### src/rtl/scan_seq_ctrl.sv
// Two-chain scan sequencer: loads each pattern MSB first, captures, and compares the
// previous pattern's response on so1/so2 while the next one shifts in.
module scan_seq_ctrl #(
    parameter int CHAIN_LEN = 10,
    parameter int CNT_W     = 8
) (
    input  logic                 clk,
    input  logic                 reset,
    input  logic                 start,
    input  logic                 abort,
    input  logic                 pat_valid,
    output logic                 pat_ready,
    input  logic                 pat_last,
    input  logic [CHAIN_LEN-1:0] pat_ch1,
    input  logic [CHAIN_LEN-1:0] pat_ch2,
    input  logic [CHAIN_LEN-1:0] exp_ch1,
    input  logic [CHAIN_LEN-1:0] exp_ch2,
    input  logic                 so1,
    input  logic                 so2,
    output logic                 test_mode,
    output logic                 se,
    output logic                 si1,
    output logic                 si2,
    output logic                 busy,
    output logic                 done,
    output logic                 fail,
    output logic [CNT_W-1:0]     pat_cnt,
    output logic [CNT_W-1:0]     mismatch_cnt
);
    localparam int MSB = CHAIN_LEN - 1;
    localparam int JW  = (CHAIN_LEN > 2) ? $clog2(CHAIN_LEN) : 1;
    localparam logic [JW-1:0] J_LAST = JW'(CHAIN_LEN - 1);
    localparam logic [JW-1:0] J_ONE  = JW'(1);

    typedef enum logic [2:0] {
        S_IDLE   = 3'd0,
        S_WAIT   = 3'd1,
        S_SHIFT  = 3'd2,
        S_CAPT   = 3'd3,
        S_UNLOAD = 3'd4,
        S_DONE   = 3'd5
    } state_t;

    function automatic logic [CNT_W-1:0] sat_add(input logic [CNT_W-1:0] a, input logic [1:0] b);
        logic [CNT_W:0] sum;
        sum = {1'b0, a} + {{(CNT_W-1){1'b0}}, b};
        if (sum[CNT_W]) sat_add = {CNT_W{1'b1}};
        else            sat_add = sum[CNT_W-1:0];
    endfunction

    state_t state_r, state_nxt_s;
    logic pat_ready_r, busy_r, done_r, test_mode_r, se_r, si1_r, si2_r, fail_r;
    logic si1_nxt_s, si2_nxt_s;
    logic [CNT_W-1:0] pat_cnt_r, mismatch_cnt_r;
    logic [CHAIN_LEN-1:0] sh1_r, sh2_r, cmp1_r, cmp2_r, nexp1_r, nexp2_r;
    logic cmp_valid_r, nexp_valid_r, last_r;
    logic [JW-1:0] j_r;
    logic start_s, accept_s, shifting_s, cmp_en_s;
    logic [1:0] diff_s;

    assign start_s    = (state_r == S_IDLE) && start && !abort;
    assign accept_s   = (state_r == S_WAIT) && pat_valid && pat_ready_r && !abort;
    assign shifting_s = (state_r == S_SHIFT) || (state_r == S_UNLOAD);
    assign cmp_en_s   = shifting_s && cmp_valid_r && !abort;
    assign diff_s     = {1'b0, so1 ^ cmp1_r[MSB]} + {1'b0, so2 ^ cmp2_r[MSB]};

    // Next-state selection; abort wins over every other transition.
    always_comb begin
        state_nxt_s = state_r;
        case (state_r)
            S_IDLE:   if (start_s) state_nxt_s = S_WAIT; else state_nxt_s = S_IDLE;
            S_WAIT:   if (abort) state_nxt_s = S_IDLE;
                      else if (accept_s) state_nxt_s = S_SHIFT;
                      else state_nxt_s = S_WAIT;
            S_SHIFT:  if (abort) state_nxt_s = S_IDLE;
                      else if (j_r == J_LAST) state_nxt_s = S_CAPT;
                      else state_nxt_s = S_SHIFT;
            S_CAPT:   if (abort) state_nxt_s = S_IDLE;
                      else if (last_r) state_nxt_s = S_UNLOAD;
                      else state_nxt_s = S_WAIT;
            S_UNLOAD: if (abort) state_nxt_s = S_IDLE;
                      else if (j_r == J_LAST) state_nxt_s = S_DONE;
                      else state_nxt_s = S_UNLOAD;
            S_DONE:   state_nxt_s = S_IDLE;
            default:  state_nxt_s = S_IDLE;
        endcase
    end

    // Scan-in bit for the coming cycle: first bit straight from the pattern at accept.
    always_comb begin
        si1_nxt_s = 1'b0;
        si2_nxt_s = 1'b0;
        if (state_nxt_s == S_SHIFT) begin
            if (state_r == S_WAIT) begin
                si1_nxt_s = pat_ch1[MSB];
                si2_nxt_s = pat_ch2[MSB];
            end else begin
                si1_nxt_s = sh1_r[MSB];
                si2_nxt_s = sh2_r[MSB];
            end
        end else begin
            si1_nxt_s = 1'b0;
            si2_nxt_s = 1'b0;
        end
    end

    // State register and flopped control outputs decoded from the next state.
    always_ff @(posedge clk or negedge reset) begin
        if (!reset) begin
            state_r     <= S_IDLE;
            pat_ready_r <= 1'b0;
            busy_r      <= 1'b0;
            done_r      <= 1'b0;
            test_mode_r <= 1'b0;
            se_r        <= 1'b0;
            si1_r       <= 1'b0;
            si2_r       <= 1'b0;
        end else begin
            state_r     <= state_nxt_s;
            pat_ready_r <= (state_nxt_s == S_WAIT);
            busy_r      <= (state_nxt_s != S_IDLE);
            done_r      <= (state_nxt_s == S_DONE);
            test_mode_r <= (state_nxt_s != S_IDLE) && (state_nxt_s != S_DONE);
            se_r        <= (state_nxt_s == S_SHIFT) || (state_nxt_s == S_UNLOAD);
            si1_r       <= si1_nxt_s;
            si2_r       <= si2_nxt_s;
        end
    end

    // Pattern/expected pipeline: the compare register always holds the previous pattern's response.
    always_ff @(posedge clk or negedge reset) begin
        if (!reset) begin
            sh1_r        <= '0;
            sh2_r        <= '0;
            cmp1_r       <= '0;
            cmp2_r       <= '0;
            nexp1_r      <= '0;
            nexp2_r      <= '0;
            cmp_valid_r  <= 1'b0;
            nexp_valid_r <= 1'b0;
            last_r       <= 1'b0;
            j_r          <= '0;
        end else begin
            if (accept_s) begin
                sh1_r        <= {pat_ch1[MSB-1:0], 1'b0};
                sh2_r        <= {pat_ch2[MSB-1:0], 1'b0};
                cmp1_r       <= nexp1_r;
                cmp2_r       <= nexp2_r;
                cmp_valid_r  <= nexp_valid_r;
                nexp1_r      <= exp_ch1;
                nexp2_r      <= exp_ch2;
                nexp_valid_r <= 1'b1;
                last_r       <= pat_last;
            end else if ((state_r == S_CAPT) && (state_nxt_s == S_UNLOAD)) begin
                cmp1_r      <= nexp1_r;
                cmp2_r      <= nexp2_r;
                cmp_valid_r <= nexp_valid_r;
            end else if (shifting_s) begin
                sh1_r  <= {sh1_r[MSB-1:0], 1'b0};
                sh2_r  <= {sh2_r[MSB-1:0], 1'b0};
                cmp1_r <= {cmp1_r[MSB-1:0], 1'b0};
                cmp2_r <= {cmp2_r[MSB-1:0], 1'b0};
            end else if (start_s) begin
                cmp_valid_r  <= 1'b0;
                nexp_valid_r <= 1'b0;
            end
            if (shifting_s && (j_r != J_LAST)) j_r <= j_r + J_ONE;
            else                               j_r <= '0;
        end
    end

    // Session result counters: cleared on start, held through abort and DONE.
    always_ff @(posedge clk or negedge reset) begin
        if (!reset) begin
            pat_cnt_r      <= '0;
            mismatch_cnt_r <= '0;
            fail_r         <= 1'b0;
        end else if (start_s) begin
            pat_cnt_r      <= '0;
            mismatch_cnt_r <= '0;
            fail_r         <= 1'b0;
        end else begin
            if (cmp_en_s) begin
                mismatch_cnt_r <= sat_add(mismatch_cnt_r, diff_s);
                fail_r         <= fail_r | (diff_s != 2'd0);
            end
            if ((state_r == S_CAPT) && !abort) pat_cnt_r <= sat_add(pat_cnt_r, 2'd1);
        end
    end

    assign pat_ready    = pat_ready_r;
    assign busy         = busy_r;
    assign done         = done_r;
    assign test_mode    = test_mode_r;
    assign se           = se_r;
    assign si1          = si1_r;
    assign si2          = si2_r;
    assign fail         = fail_r;
    assign pat_cnt      = pat_cnt_r;
    assign mismatch_cnt = mismatch_cnt_r;
endmodule

### config.mk
export PLATFORM = ihp-sg13g2
export DESIGN_NAME = scan_seq_ctrl
export DESIGN_NICKNAME = d
export VERILOG_FILES = /design/src/rtl/scan_seq_ctrl.sv
export SDC_FILE = /design/constraint.sdc
export NUM_CORES = 1
export LEC_CHECK = 0
export ABC_CLOCK_PERIOD_IN_PS = 1450
export BUFFER_PORTS_ARGS = -buffer_cell sg13g2_buf_1
export CORE_ASPECT_RATIO = 1.75
export CORE_MARGIN = 35
export CORE_UTILIZATION = 50
export CTS_CLUSTER_SIZE = 6
export DETAILED_ROUTE_END_ITERATION = 10
export PLACE_DENSITY = 0.7
export SLEW_MARGIN = 20
export SYNTH_ARGS = -nofsm -noshare
export SYNTH_HDL_FRONTEND = slang
export SYNTH_SLANG_ARGS = --single-unit
### constraint.sdc
create_clock -name clk -period 1.45 [get_ports clk]
set_clock_uncertainty 0.05 [all_clocks]
set_input_delay 0 -clock clk [delete_from_list [all_inputs] [get_ports clk]]
set_output_delay 0 -clock clk [all_outputs]
set_load 0.02 [all_outputs]
# ---- Word level (Yosys, flattened, before mapping)
# Cells that the tools add are included.
# W data, S select, Z words.
dict set report word_totals {
  regBits 94
  latchBits 0
  mem_bits_rw 0
  romBits 0
  inputBits 48
  output_inout_bits 24
  word_cells 109
  mem_count 0
}
dict set report classes {
  add_sub_neg 4
  mul 0
  div 0
  n_lt_le_gt_ge 0
  n_eq_ne 14
  shifts 0
  mux 41
  n_bitwise 3
  reduce_logical 26
}
# operator n
set op_table {}
lappend op_table {{$mux W10} 12}
lappend op_table {{$mux W8} 6}
lappend op_table {{$mux W1} 15}
lappend op_table {{$pmux W3 S5} 1}
lappend op_table {{$logic_and A1 B1 Y1} 11}
lappend op_table {{$reduce_bool A2 Y1} 5}
lappend op_table {{$add A8 B1 Y9 const B} 1}
lappend op_table {{$add A8 B2 Y9} 1}
lappend op_table {{$eq A3 B2 Y1 const B} 3}
lappend op_table {{$eq A3 B3 Y1 const B} 3}
lappend op_table {{$mux W3} 3}
lappend op_table {{$reduce_bool A3 Y1} 3}
lappend op_table {{$eq A3 B1 Y1 const B} 2}
lappend op_table {{$mux W2} 3}
lappend op_table {{$add A4 B1 Y4 const B} 1}
lappend op_table {{$eq A4 B4 Y1 const B} 1}
lappend op_table {{$mux W4} 1}
lappend op_table {{$ne A2 B2 Y1 const B} 2}
lappend op_table {{$ne A4 B4 Y1 const B} 1}
lappend op_table {{$reduce_and A2 Y1} 2}
lappend op_table {{$logic_not A3 Y1} 1}
lappend op_table {{$ne A3 B2 Y1 const B} 1}
lappend op_table {{$ne A3 B3 Y1 const B} 1}
lappend op_table {{$reduce_and A3 Y1} 1}
lappend op_table {{other kinds (5)} 7}

# ---- Longest topological paths before layout
# Gate-level depths: netlist of the first run.
dict set report depth {
  word_depth 11
  mapped_depth 8
  depth_no_buf 5
}

# ---- Worst setup path before layout of the first run
# OpenSTA, ideal clock, no wires.
dict set report synth_timing {
  path_kind {flip-flop to flip-flop}
  start {register state_r[1]}
  end {register cmp2_r[9]}
  setup_time_ns 0.122
  arrival_ns 1.089
  required_ns 1.278
  setup_slack_ns 0.189
  path_stages_with_launch 7
  path_buffers 2
  synth_period_minus_slack_ns 1.261
  path_cell_list {dfrbpq_1 > nand2b_1 > nor4_2 > a21o_1 > buf_2 > buf_2 > mux2_1}
}
dict set report synth_between {
  elab_chain_cells 11
  elab_cells_between_ends 20
  classes_between {5 x eq/ne; 6 x mux; 9 x reduce/logical}
}
# item line
set synth_rtl {}
lappend synth_rtl {{start: declaration} 51} ;# state_t state_r, state_nxt_s;
lappend synth_rtl {{start signal: assignment} 119} ;# state_r <= state_nxt_s;
lappend synth_rtl {{$eq A3 B1 Y1} {62, 70}}
lappend synth_rtl {{$logic_and A1 B1 Y1 (3 in series)} 62} ;# assign accept_s = (state_r == S_WAIT) && pat_valid && pat_ready_r && !abort;
lappend synth_rtl {{$mux W2} 73} ;# else if (accept_s) state_nxt_s = S_SHIFT;
lappend synth_rtl {{$mux W2} 72} ;# S_WAIT: if (abort) state_nxt_s = S_IDLE;
lappend synth_rtl {{$pmux W3 S5} 70} ;# case (state_r)
lappend synth_rtl {{$eq A3 B3 Y1} 154} ;# end else if ((state_r == S_CAPT) && (state_nxt_s == S_UNLOAD)) begin
lappend synth_rtl {{$logic_and A1 B1 Y1} 154}
lappend synth_rtl {{$mux W10} 154}
lappend synth_rtl {{$mux W10} 144} ;# if (accept_s) begin
lappend synth_rtl {{end signal: assignment} 148} ;# cmp2_r <= nexp2_r;
lappend synth_rtl {{end signal: assignment} 156} ;# cmp2_r <= nexp2_r;
lappend synth_rtl {{end signal: assignment} 162} ;# cmp2_r <= {cmp2_r[MSB-1:0], 1'b0};
lappend synth_rtl {{end: declaration} 55} ;# logic [CHAIN_LEN-1:0] sh1_r, sh2_r, cmp1_r, cmp2_r, nexp1_r, nexp2_r;
# Parallel ways exist; a longest one is shown, timed or not.
# A chain may end at the register's enable or synchronous reset.

# ---- Final worst setup path of the first run
# Ends and elaborated chain as after synthesis.

==> results.sh, run 1 <==
export IMPL_clk_path_buf_depth=2
export IMPL_drv_fanout=1
export IMPL_dieArea_um2=37900
export IMPL_grt_max_degree=17
export IMPL_initial_core_util=0.513
export IMPL_clk_pin_slew_ns=0.03
export IMPL_antenna_found_initial=0
export IMPL_wl_um=14600
export IMPL_finalHoldViolations=0
export IMPL_taps=0
export IMPL_die_w_um=163
export IMPL_yosys_warnings=1
export IMPL_first_pass_iters=4
export IMPL_crit_path_start_kind="flip-flop"
export IMPL_worst_slew_pin_transition_ns=0.291
export IMPL_register_area_um2=4510
export IMPL_p_total_mw=7.97
export IMPL_violations="fanout limit"
export IMPL_synth_seq_cells=92
export IMPL_cts_buffers=17
export IMPL_final_core_util=0.664
export IMPL_drive_gt1_frac=0.0703
export IMPL_nFillCells=647
export IMPL_hold_path_class="in2async"
export IMPL_min_period_ns=1.36
export IMPL_dr_total_vias=3182
export IMPL_finalCritPeriodShare=0.938
export IMPL_required_ns=1.58
export IMPL_core_area_um2=14700
export IMPL_syn_nets=415
export IMPL_rsz0062_at_grt="false"
export IMPL_synth_main_ff_cell="dfrbpq_1"
export IMPL_cp_arrival_ns=1.49
export IMPL_grt_pass1_wl_um=22500
export IMPL_clock_latency_ns=0.30
export IMPL_dp_cells=461
export IMPL_multi_input_area_um2=2840
export IMPL_cts_root_buf="buf_8"
export IMPL_avgSynthCellArea_um2=20.6
export IMPL_end_kind="flip-flop"
export IMPL_io_pins=72
export IMPL_fin_tns_setup_ns=0
export IMPL_drt_iter0_drc=182
export IMPL_via_per_inst=6.05
export IMPL_p_per_area_nw_per_um2=816
export IMPL_path_class="reg2reg"
export IMPL_grt_use_total=0.0537
export IMPL_synth_seq_area_share=0.597
export IMPL_wl_per_cell_um=27.7
export IMPL_antenna_cells=0
export IMPL_cts_htree_levels=4
export IMPL_syn2layout_area_growth_pct=29.4
export IMPL_first_global_vias=3286
export IMPL_gp_congestion=0.521
export IMPL_clkSinkCount=92
export IMPL_maxSlewHeadroom=0.884
export IMPL_ys_types=25
export IMPL_syn_area_um2=7550
export IMPL_dieHeight_um=233
export IMPL_fin_nets=572
export IMPL_drv_slew=0
export IMPL_cts_tree="done"
export IMPL_overflow=0
export IMPL_fin_ws_ns=0.0902
export IMPL_port_buffers=71
export IMPL_pre_cts_slack_ns=0.0270
export IMPL_drc=0
export IMPL_cap_violations=0
export IMPL_ir_drop_v=0.0115
export IMPL_dp_hpwl_um=10900
export IMPL_row_count=42
export IMPL_fmax_ghz=0.735
export IMPL_p_leak_nw=392
export IMPL_synth_cells=367
export IMPL_worstPathMaxFanout=8
export IMPL_final_cells=526
export IMPL_status="complete, but fails checks"
export IMPL_finalSetupViolCount=0
export IMPL_antenna_left=0
[cells in the final DEF (no fill, tap or decap), drive strengths merged]
cell | synthesis | routed
nand3 | 8 | 8
a21o | 2 | 2
and2 | 5 | 5
a22oi | 20 | 20
a21oi | 19 | 19
mux2 | 57 | 57
xor2 | 5 | 5
inv | 7 | 11
a221oi | 2 | 2
and3 | 5 | 5
nor2 | 16 | 16
or4 | 1 | 1
nand2 | 52 | 52
nand4 | 6 | 6
buf | 20 | 133
nor4 | 3 | 3
dfrbpq | 92 | 92
dlygate4sd3 | 0 | 42
or2 | 2 | 2
nand2b | 6 | 6
nor3 | 9 | 9
o21ai | 15 | 15
and4 | 6 | 6
nor2b | 9 | 9
[worst max-delay path, stage by stage, from the launching register on]
cell and delay [ns]:
dfrbpq_1 0.24, nand2b_1 0.14, nor4_2 0.18, a21o_1 0.31
buf_1 0.17, mux2_1 0.17
[cell families (layout without fill, tap and decap cells)]
group / Yosys count / count (layout) / synth area share
buffers and inverters: 27 / 186 / 0.0272
XOR/XNOR: 5 / 5 / 0.00962
AO/OA/AOI/OAI: 58 / 58 / 0.0768
AND/OR/NAND/NOR: 128 / 128 / 0.152
flip-flops: 92 / 92 / 0.597
multiplexers: 57 / 57 / 0.137
[flip-flops by register name, indices dropped and copies added (netlist names), 3 cells and up]
| name | count |
|---|---|
| cmp1_r | 10 |
| cmp2_r | 10 |
| nexp1_r | 10 |
| nexp2_r | 10 |
| sh1_r | 9 |
| sh2_r | 9 |
| mismatch_cnt | 8 |
| pat_cnt | 8 |
| j_r | 4 |
| state_r | 3 |
[power by group]
part,internal (mW),switching (mW)
sequential,4.46,0.248
combinational,0.537,0.320
clock,1.66,0.747
total,6.65,1.31
[routing by layer]
layer	vias to the layer above	routed length, µm	track usage
Metal1	1686	-	-
Metal3	48	6210	0.0811
Metal4	0	378	0.00210
Metal2	1448	7960	0.137
Metal5	-	0	0
[Yosys cell counts, types with 8 or more instances]
master,n,share of area
nor2b_1,9,0.011
nand3_1,8,0.0096
buf_1,8,0.0077
a21oi_1,19,0.023
o21ai_1,15,0.018
a22oi_1,20,0.029
mux2_1,57,0.14
nor2_1,15,0.014
nor3_1,9,0.011
buf_2,12,0.014
nand2_1,52,0.050
dfrbpq_1,92,0.60
[per-stage QoR]
step                instance area [µm²]  hold WS (ns)
finish                             9760       0.00141
global route                       9760        0.0175
CTS                                9720       0.00774
detailed placement                 8270         0.120
global placement                   8270         0.119
floorplan                          7550        0.0470
[path summary, 6_finish.rpt]
kind / start / end / slack [ns] / depth (start not counted)
worst max-delay path: state_r[1] / cmp2_r[9] / 0.09 / 5
worst min-delay path: reset / cmp2_r[5] / 0.001 / 1
worst max register to register: state_r[1] / cmp2_r[9] / 0.09 / 5
worst min register to register: sh2_r[5] / sh2_r[5] / 0.24 / 2
max in group asynchronous: reset / last_r / 0.89 / 3
min in group clk: start / pat_cnt[4] / 0.02 / 3
[repair_timing]
action | in CTS | in global routing
resized for setup | 0 | 6
hold endpoints to repair | 46 | 0
setup buffers | 0 | 2
hold buffers | 42 | 0
endpoints found under the setup margin | 0 | 27
[cell type report]
cell class	instances	area share
multi-input combinational	248	0.291
timing repair buffer	158	0.165
inverter	7	0.00390
sequential	92	0.462
clock buffer	17	0.0768
clock inverter	4	0.00223
Note: power is estimated with default switching activity, not from simulation.
==> run 2: changes to the inputs <==
HOLD_SLACK_MARGIN = 0.15   (was unset)
==> run 2 against run 1 <==
Compared with the run above:
- the run still ends with fanout limit unresolved
- clock-buffer cell count stayed put
- largest power group unchanged
- clock power about the same
- via count rose by 1.1%
- register-to-register slack got worse by 0.03 ns
- critical path depth is the same
- maximum frequency down 2.1%
==> results.sh, run 2 (synthesis results as in run 1) <==
export IMPL_required_ns=1.58
export IMPL_finalHoldViolations=0
export IMPL_status="complete, but fails checks"
export IMPL_grt_use_total=0.0546
export IMPL_overflow=0
export IMPL_worstRegToRegCells=5
export IMPL_cp_cell_sequence="nand2b_1 -> nor4_2 -> buf_8 -> mux2_1 -> dlygate4sd3_1"
export IMPL_wl_per_cell_um=27.7
export IMPL_reg2reg_to="nexp1_r[9]"
export IMPL_fmax_ghz=0.720
export IMPL_clk_pin_slew_ns=0.03
export IMPL_cts_tree="done"
export IMPL_intPower_mw=6.71
export IMPL_switching_share=0.165
export IMPL_via_per_inst=5.99
export IMPL_finalCritPeriodShare=0.958
export IMPL_grt_pass1_wl_um=22900
export IMPL_antenna_cells=0
export IMPL_r2r_slack_ns=0.06
export IMPL_final_common_cell="buf_1"
export IMPL_drc=0
export IMPL_syn2layout_area_growth_pct=31.6
export IMPL_initial_core_util=0.513
export IMPL_cts_htree_levels=4
export IMPL_gp_congestion=0.521
export IMPL_p_per_area_nw_per_um2=809
export IMPL_reg2reg_from="state_r[1]"
export IMPL_multi_input_area_um2=2840
export IMPL_cts_root_buf="buf_8"
export IMPL_comb_power_share=0.115
export IMPL_first_global_vias=3330
export IMPL_min_period_ns=1.39
export IMPL_io_pins=72
export IMPL_clock_latency_ns=0.30
export IMPL_switchingPower_mw=1.33
export IMPL_drv_fanout=1
export IMPL_hold_path_class="in2reg"
export IMPL_p_leak_nw=385
export IMPL_ir_drop_v=0.00807
export IMPL_holdPathStages=4
export IMPL_cp_arrival_ns=1.51
export IMPL_drive_gt1_frac=0.0726
export IMPL_clkPwrFrac=0.300
export IMPL_final_core_util=0.675
export IMPL_min_from="pat_ch1[9]"
export IMPL_crit_path_start_kind="flip-flop"
export IMPL_row_count=42
export IMPL_dr_total_vias=3217
export IMPL_holdPathEnd="si1"
export IMPL_critPathSlowestCell="dlygate4sd3_1"
export IMPL_antenna_left=0
export IMPL_path_class="reg2reg"
export IMPL_drv_slew=0
export IMPL_worst_slew_pin_transition_ns=0.289
export IMPL_finalSetupViolCount=0
export IMPL_end_kind="flip-flop"
export IMPL_maxSlewHeadroom=0.885
export IMPL_die_w_um=163
export IMPL_dp_hpwl_um=10900
export IMPL_final_cell_mix="103 x buf_1, 90 x dfrbpq_1, 57 x mux2_1"
export IMPL_port_buffers=71
export IMPL_fin_ws_ns=0.0609
export IMPL_dieHeight_um=233
export IMPL_grt_max_degree=17
export IMPL_clkSinkCount=92
export IMPL_pre_cts_slack_ns=0.0270
export IMPL_clk_path_buf_depth=2
export IMPL_cpPeakStageDelay_ns=0.38
export IMPL_core_area_um2=14700
export IMPL_taps=0
export IMPL_antenna_found_initial=0
export IMPL_first_pass_iters=4
export IMPL_violations="fanout limit"
export IMPL_worstPathMaxFanout=8
export IMPL_fin_nets=583
export IMPL_drt_iter0_drc=191
export IMPL_cap_violations=0
export IMPL_register_area_um2=4510
export IMPL_dieArea_um2=37900
export IMPL_nFillCells=638
export IMPL_cts_buffers=17
export IMPL_seqPwrFrac=0.585
export IMPL_wl_um=14900
==> run 2: metal layers <==
metal / wire length, µm / track usage / vias to the layer above
Metal5: 0 / 0 / -
Metal4: 421 / 0.00210 / 0
Metal3: 6230 / 0.0813 / 44
Metal2: 8200 / 0.141 / 1463
Metal1: - / - / 1710
==> run 2: cell type report <==
cell class                 instances  share of cell area
clock buffer                      17              0.0755
inverter                           7             0.00384
multi-input combinational        248               0.286
timing repair buffer             169               0.178
clock inverter                     4             0.00219
sequential                        92               0.454
==> run 2: per-stage QoR <==
step | TNS (ns) | cell area [µm²] | power, mW | hold WS, ns | std cells
global route | -0.00403 | 9930 | 8.34 | 0.172 | 537
detailed placement | 0 | 8270 | 5.53 | 0.120 | 461
global placement | 0 | 8270 | 5.49 | 0.119 | 461
floorplan | 0 | 7550 | 5.26 | 0.0470 | 367
CTS | 0 | 9870 | 8.08 | 0.172 | 533
finish | 0 | 9930 | 8.04 | 0.193 | 537
==> run 2: worst max-delay path by stage <==
stage | from | endpoint | cells past startpoint
after floorplan | state_r[1] | cmp2_r[9] | 6
after global placement | state_r[2] | cmp1_r[2] | 5
after detailed placement | state_r[2] | mismatch_cnt[5] | 6
after CTS | state_r[2] | mismatch_cnt[5] | 6
after global routing | state_r[1] | nexp1_r[9] | 5
final | state_r[1] | nexp1_r[9] | 5
==> run 2: worst max-delay path, delay by kind of cell, from the launching register on <==
family                 cells  cell delay, ns
flip-flops                 1            0.22
AND/OR/NAND/NOR            2            0.32
buffers and inverters      2            0.52
multiplexers               1            0.16
==> run 2: what timing repair did <==
action | CTS | global route
endpoints found under the setup margin | 0 | 31
setup buffers | 0 | 4
endpoints found under the hold margin | 67 | 0
gates resized for setup | 0 | 8
hold buffers | 51 | 0
==> run 2: power groups by stage <==
stage | registers, mW | clock network (mW) | logic (mW)
global placement | 4.74 | 0 | 0.755
global route | 4.77 | 2.55 | 1.02
finish | 4.70 | 2.41 | 0.924
floorplan | 4.66 | 0 | 0.602
CTS | 4.72 | 2.44 | 0.917
detailed placement | 4.74 | 0 | 0.786
==> run 3: changes to the inputs <==
BUFFER_PORTS_ARGS = -buffer_cell sg13g2_buf_4   (was -buffer_cell sg13g2_buf_1)
REMOVE_ABC_BUFFERS = 1   (was unset)
==> run 3 against run 2 <==
Compared with the run above:
- the flow still finishes with violations (fanout limit)
- non-clock buffer count up 7
- final area is 4.9% higher
- register-to-register slack improved by 0.08 ns
- maximum frequency is 5.7% higher
- wire length is 2.2% lower
- via count decreased by 1.1%
- sequential power barely moved
- global-route usage shrank 0.16 points
- critical path depth grew 3
- clock-buffer cell count unchanged
- setup slack improved by 0.075 ns
- die area unchanged
- largest cell class unchanged
==> results.sh, run 3 (synthesis results as in run 1) <==
export IMPL_core_area_um2=14700
export IMPL_violations="fanout limit"
export IMPL_hold_path_class="in2reg"
export IMPL_dr_total_vias=3183
export IMPL_clk_path_buf_depth=2
export IMPL_grt_max_degree=17
export IMPL_antenna_left=0
export IMPL_syn2layout_area_growth_pct=38.0
export IMPL_grt_use_metal3=0.0738
export IMPL_first_global_vias=3269
export IMPL_path_class="reg2reg"
export IMPL_clk_pin_slew_ns=0.03
export IMPL_ir_drop_v=0.00559
export IMPL_dp_hpwl_um=11300
export IMPL_finalCritPeriodShare=0.906
export IMPL_cts_buffers=17
export IMPL_fin_nets=590
export IMPL_fmax_ghz=0.761
export IMPL_port_buffers=71
export IMPL_via_per_inst=5.85
export IMPL_drv_slew=0
export IMPL_row_count=42
export IMPL_drt_iter0_drc=209
export IMPL_metal4_usage=0
export IMPL_crit_path_start_kind="flip-flop"
export IMPL_p_total_mw=8.04
export IMPL_io_pins=72
export IMPL_top_usage_layer="Metal2"
export IMPL_p_per_area_nw_per_um2=772
export IMPL_drv_fanout=1
export IMPL_drc=0
export IMPL_clkSinkCount=92
export IMPL_taps=0
export IMPL_cts_htree_levels=4
export IMPL_final_cells=544
export IMPL_grt_use_total=0.0530
export IMPL_finalSetupViolCount=0
export IMPL_final_cell_mix="90 x dfrbpq_1, 71 x buf_4, 57 x mux2_1"
export IMPL_dieArea_um2=37900
export IMPL_worstRegToRegCells=8
export IMPL_metal2_usage=0.146
export IMPL_die_w_um=163
export IMPL_cts_root_buf="buf_8"
export IMPL_final_common_cell="dfrbpq_1"
export IMPL_fin_tns_setup_ns=0
export IMPL_cap_violations=0
export IMPL_cp_arrival_ns=1.44
export IMPL_dieHeight_um=233
export IMPL_initial_core_util=0.513
export IMPL_grt_pass1_wl_um=22500
export IMPL_finalHoldViolations=0
export IMPL_antenna_found_initial=0
export IMPL_gp_congestion=0.507
export IMPL_hold_ws_ns=0.203
export IMPL_final_core_util=0.708
export IMPL_maxSlewHeadroom=0.899
export IMPL_wl_per_cell_um=26.7
export IMPL_status="complete, but fails checks"
export IMPL_cts_tree="done"
export IMPL_worst_slew_pin_transition_ns=0.252
export IMPL_dp_cells=469
export IMPL_antenna_cells=0
export IMPL_min_period_ns=1.31
export IMPL_wl_um=14500
export IMPL_required_ns=1.58
export IMPL_first_pass_iters=5
export IMPL_clock_latency_ns=0.30
export IMPL_holdPathStages=4
export IMPL_overflow=0
export IMPL_p_leak_nw=366
export IMPL_end_kind="flip-flop"
export IMPL_worstPathMaxFanout=8
export IMPL_rsz0062_at_grt="false"
export IMPL_drive_gt1_frac=0.189
==> run 3: cell count changes in the layout (fill, tap and decap cells not counted) <==
cell and change:
nor2b_2 -1, nor2b_1 +1, buf_4 +69, buf_2 -3
dlygate4sd3_1 -3, buf_1 -54, a21o_2 +1, a21o_1 -1
buf_8 -2
==> run 3: final cells by class <==
class                   instances  area [µm²]
multi-input cells             248        2840
repair buffers                176        2260
clock inverters                 4        21.8
clock buffers                  17         749
flip-flops and latches         92        4510
inverters                       7        38.1
fillers                       624        4290
==> run 3: final timing paths <==
check	end	slack [ns]	from
max	sh2_r[1]	0.14	state_r[2]
min	si2	0.20	pat_ch2[9]
max reg2reg	sh2_r[1]	0.14	state_r[2]
min reg2reg	cmp1_r[0]	0.23	nexp1_r[0]
max in group asynchronous	si2	0.60	reset
min in group asynchronous	nexp2_r[4]	0.22	reset
==> run 3: routing by layer <==
layer   wire [µm]  vias up
Metal5          0        -
Metal4        168        0
Metal3       5630       42
Metal2       8730     1405
Metal1          -     1736
==> run 3: repair_timing <==
action,CTS,global route
setup buffers,0,6
hold endpoints to repair,81,0
gates resized for setup,0,6
endpoints found under the setup margin,0,40
hold buffers,48,0
==> run 3: where the power goes <==
group | switching [mW] | internal [mW]
Clock | 0.717 | 1.66
Combinational | 0.346 | 0.609
Sequential | 0.257 | 4.46
==> run 3: stage by stage <==
step	area [µm²]	setup WS [ns]
floorplan	7380	-1.06
global placement	8800	0.0624
detailed placement	8800	0.0403
CTS	10400	0.0217
finish	10400	0.136
global route	10400	0.0283
==> run 3: worst max-delay path, cell delays in order (launching register included) <==
cell	delay [ns]
dfrbpq_2	0.23
xor2_1	0.16
nor2b_1	0.16
buf_8	0.11
buf_1	0.10
nor2_2	0.09
buf_1	0.12
a22oi_1	0.11
inv_1	0.05
